<file path="config.mk">
export PLATFORM = ihp-sg13g2
export DESIGN_NAME = ritc_lane_aligner
export DESIGN_NICKNAME = d
export VERILOG_FILES = /design/src/rtl/ritc_pkg.sv /design/src/rtl/ritc_lane_cmp.sv /design/src/rtl/ritc_lane_aligner.sv
export SDC_FILE = /design/constraint.sdc
export NUM_CORES = 1
export LEC_CHECK = 0
export BUFFER_PORTS_ARGS = -buffer_cell sg13g2_buf_2
export CELL_PAD_IN_SITES_DETAIL_PLACEMENT = 2
export CELL_PAD_IN_SITES_GLOBAL_PLACEMENT = 2
export CORE_MARGIN = 30
export CORE_UTILIZATION = 42
export CTS_BUF_LIST = sg13g2_buf_8
export DETAILED_ROUTE_END_ITERATION = 10
export HOLD_SLACK_MARGIN = 0.1
export PLACE_DENSITY = 0.87
export REMOVE_ABC_BUFFERS = 1
export SLEW_MARGIN = 10
export SYNTH_ARGS = -nofsm -noshare
export SYNTH_HDL_FRONTEND = slang
export SYNTH_SLANG_ARGS = --single-unit
</file>
<file path="constraint.sdc">
create_clock -name SYSCLK -period 5.65 [get_ports SYSCLK]
set_clock_uncertainty 0.1 [all_clocks]
set_input_delay 0.2825 -clock SYSCLK [delete_from_list [all_inputs] [get_ports SYSCLK]]
set_output_delay 0.2825 -clock SYSCLK [all_outputs]
set_load 0.1 [all_outputs]
</file>
<file path="src/rtl/ritc_pkg.sv">
// ----------------------------------------------------------------------------
// ritc_pkg
// Shared definitions for the RITC lane aligner:
//   - ritc_state_t : alignment FSM state encoding
//   - DEF_*        : default parameter values for the aligner
//   - idx_width()  : width of an index covering 0..n-1 (never 0 bits)
//   - cnt_width()  : width of a counter that must reach max_val inclusive
// ----------------------------------------------------------------------------
package ritc_pkg;

    typedef enum logic [2:0] {
        ST_IDLE   = 3'd0,
        ST_SETTLE = 3'd1,
        ST_CHECK  = 3'd2,
        ST_VERIFY = 3'd3,
        ST_SLIP   = 3'd4,
        ST_NEXT   = 3'd5,
        ST_DONE   = 3'd6
    } ritc_state_t;

    localparam int DEF_NLANES        = 12;
    localparam int DEF_DESER         = 4;
    localparam int DEF_SETTLE_CYCLES = 16;
    localparam int DEF_VERIFY_CYCLES = 256;

    localparam logic [15:0] ERR_CNT_MAX = 16'hFFFF;

    function automatic int idx_width(input int n);
        return (n > 1) ? $clog2(n) : 1;
    endfunction

    function automatic int cnt_width(input int max_val);
        return (max_val > 0) ? $clog2(max_val + 1) : 1;
    endfunction

endpackage

</file>
<file path="src/rtl/ritc_lane_cmp.sv">
// ----------------------------------------------------------------------------
// ritc_lane_cmp
// Registers the deserialized channel word once, selects the nibble of the
// lane currently being aligned and compares it with the training pattern.
//   SYSCLK    in  : clock
//   rst_i     in  : asynchronous active-high reset
//   dat_i     in  : NLANES*DESER channel word, lane k at [DESER*k +: DESER]
//   lane_i    in  : lane index to compare
//   pattern_i in  : captured training pattern
//   match_o   out : registered lane nibble equals pattern (combinational
//                   from the registered word, so one cycle after dat_i)
// ----------------------------------------------------------------------------
module ritc_lane_cmp
    import ritc_pkg::*;
#(
    parameter int NLANES = DEF_NLANES,
    parameter int DESER  = DEF_DESER,
    parameter int LANE_W = idx_width(DEF_NLANES)
) (
    input  logic                      SYSCLK,
    input  logic                      rst_i,
    input  logic [NLANES*DESER-1:0]   dat_i,
    input  logic [LANE_W-1:0]         lane_i,
    input  logic [DESER-1:0]          pattern_i,
    output logic                      match_o
);

    logic [NLANES*DESER-1:0] dat_reg;
    logic [DESER-1:0]        lane_nib [NLANES];

    always_ff @(posedge SYSCLK or posedge rst_i) begin
        if (rst_i) begin
            dat_reg <= '0;
        end else begin
            dat_reg <= dat_i;
        end
    end

    generate
        for (genvar gi = 0; gi < NLANES; gi++) begin : g_lane_nib
            assign lane_nib[gi] = dat_reg[gi*DESER +: DESER];
        end
    endgenerate

    assign match_o = (lane_nib[lane_i] == pattern_i);

endmodule

</file>
<file path="src/rtl/ritc_lane_aligner.sv">
// ----------------------------------------------------------------------------
// ritc_lane_aligner
// Per-lane bitslip training for one RITC channel. Lanes are visited in order
// 0..NLANES-1; each lane settles, is checked against the training pattern,
// then must match for VERIFY_CYCLES consecutive words to lock. A mismatch
// requests one bitslip; after DESER slips without locking the lane is failed.
//   SYSCLK        in  : clock
//   rst_i         in  : asynchronous active-high reset
//   start_i       in  : pulse to begin a pass (ignored while busy)
//   pattern_i     in  : expected training nibble, captured at start
//   dat_i         in  : deserialized channel word
//   bitslip_o     out : one-cycle bitslip request for the active lane
//   busy_o        out : pass in progress
//   done_o        out : pass finished, held until the next start
//   lane_locked_o out : lanes aligned and verified
//   lane_fail_o   out : lanes that ran out of slip positions
//   err_cnt_o     out : saturating count of mismatches while verifying
// ----------------------------------------------------------------------------
module ritc_lane_aligner
    import ritc_pkg::*;
#(
    parameter int NLANES        = DEF_NLANES,
    parameter int DESER         = DEF_DESER,
    parameter int SETTLE_CYCLES = DEF_SETTLE_CYCLES,
    parameter int VERIFY_CYCLES = DEF_VERIFY_CYCLES
) (
    input  logic                      SYSCLK,
    input  logic                      rst_i,
    input  logic                      start_i,
    input  logic [DESER-1:0]          pattern_i,
    input  logic [NLANES*DESER-1:0]   dat_i,
    output logic [NLANES-1:0]         bitslip_o,
    output logic                      busy_o,
    output logic                      done_o,
    output logic [NLANES-1:0]         lane_locked_o,
    output logic [NLANES-1:0]         lane_fail_o,
    output logic [15:0]               err_cnt_o
);

    localparam int LANE_W   = idx_width(NLANES);
    localparam int SLIP_W   = cnt_width(DESER);
    localparam int SETTLE_W = cnt_width(SETTLE_CYCLES);
    localparam int VERIFY_W = cnt_width(VERIFY_CYCLES);

    localparam logic [LANE_W-1:0]   LAST_LANE   = LANE_W'(NLANES - 1);
    localparam logic [SLIP_W-1:0]   SLIP_LAST   = SLIP_W'(DESER - 1);
    localparam logic [SETTLE_W-1:0] SETTLE_LAST = SETTLE_W'(SETTLE_CYCLES - 1);
    localparam logic [VERIFY_W-1:0] VERIFY_LAST = VERIFY_W'(VERIFY_CYCLES - 1);

    ritc_state_t          state_reg,      state_next;
    logic [LANE_W-1:0]    lane_reg,       lane_next;
    logic [SLIP_W-1:0]    slip_cnt_reg,   slip_cnt_next;
    logic [SETTLE_W-1:0]  settle_cnt_reg, settle_cnt_next;
    logic [VERIFY_W-1:0]  verify_cnt_reg, verify_cnt_next;
    logic [DESER-1:0]     pattern_reg,    pattern_next;
    logic [NLANES-1:0]    locked_reg,     locked_next;
    logic [NLANES-1:0]    fail_reg,       fail_next;
    logic [15:0]          err_cnt_reg,    err_cnt_next;

    logic                 lane_match;

    ritc_lane_cmp #(
        .NLANES (NLANES),
        .DESER  (DESER),
        .LANE_W (LANE_W)
    ) u_lane_cmp (
        .SYSCLK    (SYSCLK),
        .rst_i     (rst_i),
        .dat_i     (dat_i),
        .lane_i    (lane_reg),
        .pattern_i (pattern_reg),
        .match_o   (lane_match)
    );

    always_ff @(posedge SYSCLK or posedge rst_i) begin
        if (rst_i) begin
            state_reg      <= ST_IDLE;
            lane_reg       <= '0;
            slip_cnt_reg   <= '0;
            settle_cnt_reg <= '0;
            verify_cnt_reg <= '0;
            pattern_reg    <= '0;
            locked_reg     <= '0;
            fail_reg       <= '0;
            err_cnt_reg    <= '0;
        end else begin
            state_reg      <= state_next;
            lane_reg       <= lane_next;
            slip_cnt_reg   <= slip_cnt_next;
            settle_cnt_reg <= settle_cnt_next;
            verify_cnt_reg <= verify_cnt_next;
            pattern_reg    <= pattern_next;
            locked_reg     <= locked_next;
            fail_reg       <= fail_next;
            err_cnt_reg    <= err_cnt_next;
        end
    end

    always_comb begin
        state_next      = state_reg;
        lane_next       = lane_reg;
        slip_cnt_next   = slip_cnt_reg;
        settle_cnt_next = settle_cnt_reg;
        verify_cnt_next = verify_cnt_reg;
        pattern_next    = pattern_reg;
        locked_next     = locked_reg;
        fail_next       = fail_reg;
        err_cnt_next    = err_cnt_reg;
        bitslip_o       = '0;
        busy_o          = 1'b1;
        done_o          = 1'b0;

        case (state_reg)
            ST_IDLE, ST_DONE: begin
                busy_o = 1'b0;
                done_o = (state_reg == ST_DONE);
                if (start_i) begin
                    state_next      = ST_SETTLE;
                    lane_next       = '0;
                    slip_cnt_next   = '0;
                    settle_cnt_next = '0;
                    verify_cnt_next = '0;
                    pattern_next    = pattern_i;
                    locked_next     = '0;
                    fail_next       = '0;
                    err_cnt_next    = '0;
                end
            end

            ST_SETTLE: begin
                if (settle_cnt_reg == SETTLE_LAST) begin
                    settle_cnt_next = '0;
                    state_next      = ST_CHECK;
                end else begin
                    settle_cnt_next = settle_cnt_reg + 1'b1;
                end
            end

            ST_CHECK: begin
                if (lane_match) begin
                    verify_cnt_next = '0;
                    state_next      = ST_VERIFY;
                end else begin
                    state_next = ST_SLIP;
                end
            end

            ST_VERIFY: begin
                if (lane_match) begin
                    // Last of VERIFY_CYCLES consecutive matches locks the lane.
                    if (verify_cnt_reg == VERIFY_LAST) begin
                        locked_next[lane_reg] = 1'b1;
                        state_next            = ST_NEXT;
                    end else begin
                        verify_cnt_next = verify_cnt_reg + 1'b1;
                    end
                end else begin
                    if (err_cnt_reg != ERR_CNT_MAX) begin
                        err_cnt_next = err_cnt_reg + 16'd1;
                    end
                    state_next = ST_SLIP;
                end
            end

            ST_SLIP: begin
                // SLIP is always left after one cycle and is never re-entered
                // directly, so pulses stay one-hot and non-consecutive.
                bitslip_o[lane_reg] = 1'b1;
                slip_cnt_next       = slip_cnt_reg + 1'b1;
                if (slip_cnt_reg == SLIP_LAST) begin
                    fail_next[lane_reg] = 1'b1;
                    state_next          = ST_NEXT;
                end else begin
                    settle_cnt_next = '0;
                    state_next      = ST_SETTLE;
                end
            end

            ST_NEXT: begin
                slip_cnt_next = '0;
                if (lane_reg == LAST_LANE) begin
                    state_next = ST_DONE;
                end else begin
                    lane_next       = lane_reg + 1'b1;
                    settle_cnt_next = '0;
                    state_next      = ST_SETTLE;
                end
            end

            default: begin
                state_next = ST_IDLE;
            end
        endcase
    end

    assign lane_locked_o = locked_reg;
    assign lane_fail_o   = fail_reg;
    assign err_cnt_o     = err_cnt_reg;

endmodule

</file>
# ---- After elaboration in Yosys (flattened, before gate mapping)
# Index checks and enable logic that the tools add are counted.
dict set report classes {
  n_eq_ne 24
  div 0
  addsub 5
  n_bitwise 3
  reduce_logical 18
  magnitude_cmp 3
  n_mux 41
  mul 0
  n_shift 0
}
# op n
set op_table {}
lappend op_table {{2-to-1 mux 12 bit} 5}
lappend op_table {{2-to-1 mux 16 bit} 3}
lappend op_table {{case mux 12 bit (2 select lines)} 2}
lappend op_table {{2-to-1 mux 9 bit} 4}
lappend op_table {{case mux 16 bit (2 select lines)} 1}
lappend op_table {{case mux 9 bit (3 select lines)} 1}
lappend op_table {{2-to-1 mux 3 bit} 8}
lappend op_table {{OR 12 bit} 2}
lappend op_table {{inequality test 2 bit (second input constant)} 11}
lappend op_table {{2-to-1 mux 5 bit} 4}
lappend op_table {{case mux 5 bit (4 select lines)} 1}
lappend op_table {{case mux 3 bit (6 select lines)} 1}
lappend op_table {{adder 16 x 1 -> 16 bit (second input constant)} 1}
lappend op_table {{binary-select mux 4 bit (select 4 bit)} 1}
lappend op_table {{2-to-1 mux 4 bit} 4}
lappend op_table {{inequality test 16 bit (second input constant)} 1}
lappend op_table {{AND reduction 4 bit} 3}
lappend op_table {{adder 9 x 1 -> 9 bit (second input constant)} 1}
lappend op_table {{== test 3 x 2 -> 1 bit (second input constant)} 3}
lappend op_table {{== test 3 bit (second input constant)} 3}
lappend op_table {{== test 9 x 8 -> 1 bit (second input constant)} 1}
lappend op_table {{case mux 3 bit (3 select lines)} 1}
lappend op_table {{AND reduction 3 bit} 3}
lappend op_table {{case mux 4 bit (2 select lines)} 1}
lappend op_table {{22 further kinds} 28}
dict set report word_totals {
  ram_bits 0
  output_inout_bits 54
  word_cells 104
  ff_bits 116
  romBits 0
  input_bits 55
  latchBits 0
  memories 0
}

# ---- Logic depth before layout (Yosys ltp)
# Gate-level depths: netlist (run 1).
dict set report logic_depth {
  ltp_word 8
  depth_mapped 13
  ltp_nobuf 8
}

# ---- By module
# A second synthesis (run 1) with hierarchy kept.
dict set report unflattened {
  hier_cells 537
  hier_area_um2 9924.3
}
# module cells_each area_per_inst_um2 seq_area_each_um2 n_inst
set by_module_without_submodules {}
lappend by_module_without_submodules {ritc_lane_aligner 418 6417.2 3331.2 1}
lappend by_module_without_submodules {ritc_lane_cmp 119 3507.2 2351.5 1}

# ---- Worst setup path before layout (run 1)
# No wires, ideal clock.
dict set report synth_timing {
  path_type {flip-flop to output port}
  from {register state_reg[2]}
  to {output bitslip_o[0]}
  path_slack_ns 3.733
  path_stages_with_launch 6
  arrival_time_ns 1.535
  required_time_ns 5.268
  n_path_buf 2
  cell_sequence {dfrbpq_1 > buf_2 > nor2b_1 > buf_2 > nand3_1 > nor3_1}
}
dict set report synth_between {
  elab_chain_cells 2
}
# element line_no
set synth_lines {}
lappend synth_lines {{start, declared} ritc_lane_aligner.sv:50} ;# ritc_state_t state_reg, state_next;
lappend synth_lines {{start signal, assigned} ritc_lane_aligner.sv:87} ;# state_reg <= state_next;
lappend synth_lines {{== test 3 bit} ritc_lane_aligner.sv:113} ;# case (state_reg)
lappend synth_lines {{2-to-1 mux 12 bit} ritc_lane_aligner.sv:113}
lappend synth_lines {{end, declared} ritc_lane_aligner.sv:32} ;# output logic [NLANES-1:0] bitslip_o,
# No other way between the ends.

# ---- Worst setup path after layout (run 1)
dict set report layout_timing {
  from {register lane_reg[0]}
  to {register err_cnt_reg[4] (netlist: err_cnt_o[4])}
}
dict set report layout_between {
  elab_chain_cells 7
}
# element line_no
set layout_lines {}
lappend layout_lines {{start, declared} ritc_lane_aligner.sv:51} ;# logic [LANE_W-1:0] lane_reg, lane_next;
lappend layout_lines {{start signal, assigned} ritc_lane_aligner.sv:88} ;# lane_reg <= lane_next;
lappend layout_lines {{NOT 4 -> 5 bit (implied by the code)} ritc_lane_cmp.sv:45} ;# assign match_o = (lane_nib[lane_i] == pattern_i);
lappend layout_lines {{binary-select mux 4 bit (select 4 bit)} ritc_lane_cmp.sv:45}
lappend layout_lines {{2-to-1 mux 4 bit (implied by the code) (2 in a row)} ritc_lane_cmp.sv:45}
lappend layout_lines {{== test 4 bit} ritc_lane_cmp.sv:45}
lappend layout_lines {{inequality test 2 bit (no line)} --}
lappend layout_lines {{AND reduction 4 bit (no line)} --}
lappend layout_lines {{end signal, assigned} ritc_lane_aligner.sv:95} ;# err_cnt_reg <= err_cnt_next;
lappend layout_lines {{end, declared} ritc_lane_aligner.sv:58} ;# logic [15:0] err_cnt_reg, err_cnt_next;
# No other way between the ends. The select of a mux whose other input is x is not followed.
# A chain may end at the register's enable or synchronous reset.

==> flow_metrics.tcl, run 1 <==
set metrics [dict create \
    wl_metal4_um 1480 \
    outcome "finished with violations" \
    maxUsedRoutingLayer "Metal5" \
    grt_start_max_net_pins 17 \
    ys_seq_area_share_pct 57.04 \
    grt_pass1_wl_um 48140 \
    drt_wl_total_um 33040 \
    htree_levels 5 \
    power_density_mw_per_mm2 242.1 \
    clk_latency_ps 310 \
    setup-tns-final_ps 0 \
    coreArea_mm2 0.02322 \
    drtAntennaViolNets 0 \
    cts_tree "built" \
    setup_viol 0 \
    cts_sinks 116 \
    critPathRequiredTime_ps 5690 \
    cp.arrival_ps 3100 \
    drtPass1Iterations 5 \
    final_nets 806 \
    tightest_slew_ps 426.7 \
    gr-total-overflow 0 \
    antenna-diode-count 0 \
    fillerInstances 1336 \
    drv_fanout 1 \
    critPathCaptureType "flip-flop" \
    syn_inst 536 \
    crit_slowest_cell "buf_1" \
    critPathKind "reg2reg" \
    fp.dieW_um 214.0 \
    hold_viol_final 0 \
    vias_per_cell 6.982 \
    synth_top_area_share_pct 57.04 \
    ys.flop_type "dfrbpq_1" \
    wire_per_inst_um 43.42 \
    post-cts-setup-buffer-count 0 \
    final-max-slew-violation-count 0 \
    post-route-period-util_pct 54.17 \
    grt_pass1_vias 5652 \
    rsz0062_at_grt "no" \
    antenna_found_initial 0 \
    die_area_mm2 0.04580 \
    avgSynthCellArea_um2 18.59 \
    root_buffer "buf_8" \
    nWellTaps 0 \
    drc 0 \
    io-pin-count 109 \
    clockBufferDepth 3 \
    p_leak_nw 742.8 \
    synthDistinctLibCells 35 \
    place_worst_setup_slack_ps 2978 \
    ys_top_cells_by_count "dfrbpq_1 (116), nand2_1 (51), nor2_1 (50), o21ai_1 (46), a21oi_1 (38)" \
    die_h_um 214.0 \
    fmax_ghz 0.3268 \
    hpwl_um 19560 \
    ys_top_cells_by_area "dfrbpq_1 (57%), mux4_1 (4.2%), o21ai_1 (4.2%), nand2_1 (3.7%), nor2_1 (3.6%)" \
    synth_area_mm2 0.009963 \
    crit_fanout 8 \
    synth_most_common_cell "dfrbpq_1" \
    failed_checks "max-fanout violations" \
    port_buffers 108 \
    hp-class "in2async" \
    critPathBufInv 4 \
    cp_common_cell "buf_1" \
    cap_violations 0 \
    vdd_drop_max_mv 4.654 \
    holdBufCountCts 52 \
    worst_slack_ps 2590 \
    yosysTopAreaCell "dfrbpq_1" \
    grtUsageTotal_pct 9.645 \
    drive_gt1_share_pct 21.55 \
    num_vias 5313 \
    max_slew_margin_pct 82.98 \
    cp_cell_sequence "buf_1 -> buf_1 -> mux4_1 -> xnor2_1 -> nand3_1 -> a221oi_1 -> nand3b_1 -> buf_1 -> buf_1 -> nand4_1 -> or3_1 -> nand4_1" \
    area_growth_pct 28.88 \
    post_cts_resized 0 \
    rows 40 \
    path_delay_family "buffers and inverters" \
    cts_buffers 49 \
    cpPeakStageDelay_ps 400 \
    largest_reg_flops 48 \
    start_util_pct 42.90 \
    period_needed_ps 3060 \
    clk_pin_slew_ps 30 \
    wl_metal2_um 18750 \
    wl_metal3_um 12800 \
    drt_iter0_drc 357 \
    synth_seq_cells 116 \
    startpoint_type "flip-flop" \
    globalplace.congestion 0.5607 \
    yosysWarnings 1 \
]
## power by group
part           internal [mW]  switching, mW
sequential              1.25         0.0893
clock                  0.640          0.332
combinational          0.260          0.534
## cells in the final DEF (no fill, tap or decap)
cell type | Yosys | layout
and3_1 | 3 | 3
nor2_2 | 3 | 3
nor3_1 | 13 | 13
xnor2_1 | 4 | 4
mux4_1 | 11 | 11
nor2_1 | 50 | 50
nor4_1 | 3 | 3
nor3_2 | 2 | 2
xor2_1 | 1 | 1
nor2b_1 | 9 | 9
buf_8 | 2 | 49
a21oi_2 | 1 | 1
inv_1 | 27 | 39
or2_1 | 3 | 3
o21ai_1 | 46 | 46
dlygate4sd3_1 | 0 | 52
mux2_1 | 11 | 11
a22oi_1 | 11 | 11
nand3_1 | 36 | 36
nand2b_1 | 14 | 14
and4_1 | 2 | 2
nand2_1 | 51 | 51
nand4_1 | 9 | 9
and2_1 | 10 | 10
a21o_1 | 7 | 7
buf_2 | 10 | 108
nor4_2 | 1 | 1
a221oi_1 | 3 | 3
nand3b_1 | 4 | 4
or4_1 | 2 | 2
buf_1 | 22 | 46
dfrbpq_1 | 116 | 116
a21oi_1 | 38 | 38
or3_1 | 3 | 3
## final timing paths
kind                                            startpoint                          endpoint  slack, ps  cells past startpoint
worst min register to register  lane_fail_o[6]$_DFFE_PP0P_        lane_fail_o[6]$_DFFE_PP0P_        190                      2
worst max-delay path               lane_reg[0]$_DFFE_PP0P_          err_cnt_o[4]$_DFFE_PP0P_       2590                     12
worst max register to register     lane_reg[0]$_DFFE_PP0P_          err_cnt_o[4]$_DFFE_PP0P_       2590                     12
min in group SYSCLK                                start_i          state_reg[0]$_DFFE_PP0P_        180                      3
worst min-delay path                                 rst_i   u_lane_cmp.dat_reg[6]$_DFF_PP0_        180                      2
max in group asynchronous                            rst_i  u_lane_cmp.dat_reg[37]$_DFF_PP0_       3660                      8
## routing by layer
| layer | track usage, % | vias up |
|---|---|---|
| Metal3 | 13.19 | 157 |
| Metal2 | 26.07 | 2763 |
| Metal1 | - | 2391 |
| Metal4 | 0.8261 | 2 |
| Metal5 | 0 | - |
## cell type report
class | instances | area, um^2 | area share (%)
sequential | 116 | 5683 | 44.26
multi-input combinational | 351 | 3627 | 28.25
timing repair buffer | 206 | 2163 | 16.84
clock buffer | 49 | 1156 | 9.001
inverter | 27 | 147.0 | 1.145
clock inverter | 12 | 65.32 | 0.5087
## through the flow
step / std cells / total power [mW] / area (um^2) / hold slack, ps / utilization [%]
2_1_floorplan: 494 / 1.832 / 9457 / 149.0 / -
4_1_cts: 761 / 3.043 / 12840 / 145.4 / 55.29
6_report: 761 / 3.108 / 12840 / 176.7 / 55.29
3_5_place_dp: 648 / 2.049 / 10770 / 179.1 / 46.38
5_1_grt: 761 / 3.207 / 12840 / 173.5 / 55.29
3_3_place_gp: 648 / 2.011 / 10770 / 174.8 / 46.38
## kinds of logic (layout without fill, tap and decap cells)
family | Yosys count | count (layout) | share of synthesized area, %
flip-flops | 116 | 116 | 57.04
XOR/XNOR | 5 | 5 | 0.7285
buffers and inverters | 69 | 294 | 6.556
AND/OR/NAND/NOR | 218 | 218 | 19.14
AO/OA/AOI/OAI | 106 | 106 | 10.32
multiplexers | 22 | 22 | 6.210
No activity file was read; power rests on OpenSTA's default activity.
==> inputs of run 2 (changes only) <==
--- a/config.mk
+++ b/config.mk
@@ -5,15 +5,16 @@
 export SDC_FILE = /design/constraint.sdc
 export NUM_CORES = 1
 export LEC_CHECK = 0
+export ABC_AREA = 1
 export BUFFER_PORTS_ARGS = -buffer_cell sg13g2_buf_2
 export CELL_PAD_IN_SITES_DETAIL_PLACEMENT = 2
 export CELL_PAD_IN_SITES_GLOBAL_PLACEMENT = 2
 export CORE_MARGIN = 30
-export CORE_UTILIZATION = 42
+export CORE_UTILIZATION = 37
 export CTS_BUF_LIST = sg13g2_buf_8
 export DETAILED_ROUTE_END_ITERATION = 10
 export HOLD_SLACK_MARGIN = 0.1
-export PLACE_DENSITY = 0.87
+export PLACE_DENSITY = 0.81
 export REMOVE_ABC_BUFFERS = 1
 export SLEW_MARGIN = 10
 export SYNTH_ARGS = -nofsm -noshare
==> constraint.sdc (replaced) <==
create_clock -name SYSCLK -period 2.9 [get_ports SYSCLK]
set_clock_uncertainty 0.1 [all_clocks]
set_input_delay 0.145 -clock SYSCLK [delete_from_list [all_inputs] [get_ports SYSCLK]]
set_output_delay 0.145 -clock SYSCLK [all_outputs]
set_load 0.1 [all_outputs]
==> run 2 against run 1 <==
  * The flow still finishes with violations (max-fanout violations)
  * Die area grew 7.0%
  * Clock-buffer cell count is the same
  * Critical endpoint is now state_reg[2]$_DFFE_PP0P_
  * Combinational power grew 72%
  * Design area shrank 0.24%
  * Flip-flop and latch count is the same
  * Register-to-register slack lost 2300 ps
  * Utilization shrank 5.1 points
  * Sequential share of layout area grew 0.11 points
  * Highest routed layer is now Metal4
  * Via count shrank 5.2%
==> flow_metrics.tcl, run 2 <==
set metrics [dict create \
    outcome "finished with violations" \
    failed_checks "max-fanout violations" \
    yosysTopAreaCell "dfrbpq_1" \
    cp_cell_sequence "inv_1 -> nor2_2 -> buf_1 -> a22oi_1 -> a21oi_1 -> nor2_1 -> nand2b_1 -> xnor2_1 -> nand2_1 -> nor2_1 -> nand2_1 -> nor2_2 -> nor2b_1 -> o21ai_1" \
    crit_fanout 8 \
    startpoint_type "flip-flop" \
    ys_seq_area_share_pct 58.96 \
    io-pin-count 109 \
    clock_power_share_pct 32.8 \
    cts_sinks 116 \
    num_vias 5038 \
    final_cell_mix "dfrbpq_1 (116), buf_2 (108), inv_1 (98)" \
    cpPeakStageDelay_ps 270 \
    grtUsageTotal_pct 8.207 \
    htree_levels 5 \
    p_leak_nw 870.7 \
    place_worst_setup_slack_ps 450.0 \
    post-route-period-util_pct 90.56 \
    drc 0 \
    seq_power_share_pct 43.3 \
    clk_latency_ps 310 \
    rsz0062_at_grt "no" \
    drtAntennaViolNets 0 \
    drive_gt1_share_pct 22.77 \
    drtPass1Iterations 4 \
    post-cts-setup-buffer-count 0 \
    switching_share_pct 29.87 \
    critPathRequiredTime_ps 2960 \
    grt_pass1_vias 5442 \
    avgSynthCellArea_um2 16.28 \
    tightest_slew_ps 519.7 \
    start_util_pct 37.76 \
    rows 42 \
    comb_power_share_pct 23.9 \
    synth_most_common_cell "dfrbpq_1" \
    cts_tree "built" \
    synth_top_area_share_pct 58.96 \
    gr-total-overflow 0 \
    power.total_mw 5.682 \
    drt_wl_total_um 29940 \
    root_buffer "buf_8" \
    final_nets 884 \
    fmax_ghz 0.3808 \
    hold_viol_final 0 \
    die_area_mm2 0.04902 \
    synthDistinctLibCells 25 \
    grt_start_max_net_pins 17 \
    die_h_um 221.4 \
    grt_pass1_wl_um 44130 \
    drt_iter0_drc 243 \
    cap_violations 0 \
    max_slew_margin_pct 79.27 \
    antenna-diode-count 0 \
    synth_area_mm2 0.009640 \
    final-max-slew-violation-count 0 \
    internal_power_mw 3.984 \
    antenna_found_initial 0 \
    cts_buffers 49 \
    ys.flop_type "dfrbpq_1" \
    nWellTaps 0 \
    hp-class "reg2reg" \
    power_density_mw_per_mm2 443.5 \
    largest_reg_flops 48 \
    hpwl_um 19630 \
    critPathCaptureType "flip-flop" \
    ys_top_cells_by_area "dfrbpq_1 (59%), nand2_1 (6.4%), inv_1 (4.9%), nor2_1 (4.7%), o21ai_1 (4.6%)" \
    port_buffers 108 \
    clk_pin_slew_ps 20 \
    fp.dieW_um 221.4 \
    cp.arrival_ps 2680 \
    syn_inst 592 \
    worst_slack_ps 273.8 \
    path_delay_family "simple AND/OR/NAND/NOR gates" \
    setup_viol 0 \
    wire_per_inst_um 35.68 \
    period_needed_ps 2626 \
    p_switching_mw 1.697 \
    yosysWarnings 1 \
    crit_slowest_cell "nor2_2" \
    drv_fanout 1 \
    setup-tns-final_ps 0 \
    clockBufferDepth 3 \
    vdd_drop_max_mv 12.98 \
    globalplace.congestion 0.5475 \
    final_common_cell "dfrbpq_1" \
    synth_seq_cells 116 \
    area_growth_pct 32.88 \
    coreArea_mm2 0.02553 \
    critPathBufInv 2 \
    critPathKind "reg2reg" \
    ys_top_cells_by_count "dfrbpq_1 (116), inv_1 (86), nand2_1 (85), nor2_1 (63), o21ai_1 (49)" \
    vias_per_cell 6.005 \
]
-- run 2: per-layer routing --
layer   GRT usage [%]  vias to the layer above  part of all wire, %  wire length [um]
Metal5              0                        -                    0                 0
Metal4         0.4196                        0                  4.2              1256
Metal3          10.97                      112                   37             11140
Metal2          22.77                     2437                   59             17540
Metal1              -                     2489                    -                 -
-- run 2: repair_timing --
| action | CTS | global route |
|---|---|---|
| hold buffers | 53 | 1 |
| setup endpoints to repair | 0 | 0 |
| endpoints found under the hold margin | 53 | 1 |
| gates resized for setup | 0 | 0 |
-- run 2: worst min-delay path, delay by kind of cell, from the launching register on --
family                 cells  cell delay (ps)
AOI/OAI and AO/OA          1               30
buffers and inverters      1               40
DFF                        1              160
-- run 2: layout make-up --
class                   instances  area [um^2]
clock buffers                  49         1156
clock inverters                12        65.32
fillers                      1598        12720
inverters                      88        482.6
multi-input cells             369         3250
flip-flops and latches        116         5683
repair buffers                205         2174
-- run 2: power by group through the flow --
| stage | clock network [mW] | logic, mW | registers, mW |
|---|---|---|---|
| 2_1_floorplan | 0 | 0.720 | 2.57 |
| 3_3_place_gp | 0 | 1.21 | 2.46 |
| 3_5_place_dp | 0 | 1.28 | 2.47 |
| 4_1_cts | 1.84 | 1.34 | 2.46 |
| 5_1_grt | 1.96 | 1.50 | 2.47 |
| 6_report | 1.86 | 1.36 | 2.46 |
-- run 2: worst paths after layout --
kind,start,to,slack (ps),cells past startpoint
worst max-delay path,lane_reg[0]$_DFFE_PP0P_,state_reg[2]$_DFFE_PP0P_,270,14
worst min-delay path,settle_cnt_reg[4]$_DFFE_PP0P_,settle_cnt_reg[4]$_DFFE_PP0P_,180,2
worst max register to register,lane_reg[0]$_DFFE_PP0P_,state_reg[2]$_DFFE_PP0P_,270,14
worst min register to register,settle_cnt_reg[4]$_DFFE_PP0P_,settle_cnt_reg[4]$_DFFE_PP0P_,180,2
max in group asynchronous,rst_i,lane_fail_o[5]$_DFFE_PP0P_,1400,6
min in group asynchronous,rst_i,state_reg[0]$_DFFE_PP0P_,490,3
-- run 2: cells by family (layout without fill, tap and decap cells) --
family | after synthesis | after routing | share of synthesized area [%]
buf+inv | 107 | 354 | 7.341
mux | 2 | 2 | 0.3765
flops | 116 | 116 | 58.96
compound gates | 99 | 99 | 9.873
xor+xnor | 3 | 3 | 0.4518
simple gates | 265 | 265 | 23.00
-- run 2: through the flow --
stage / std cells / hold slack [ps] / utilization (%) / cell area (um^2)
3_3_place_gp: 724 / 136.5 / 41.94 / 10710
5_1_grt: 839 / 153.0 / 50.18 / 12810
4_1_cts: 838 / 103.6 / 50.11 / 12790
2_1_floorplan: 573 / 77.23 / - / 9415
3_5_place_dp: 724 / 136.9 / 41.94 / 10710
6_report: 839 / 175.8 / 50.18 / 12810
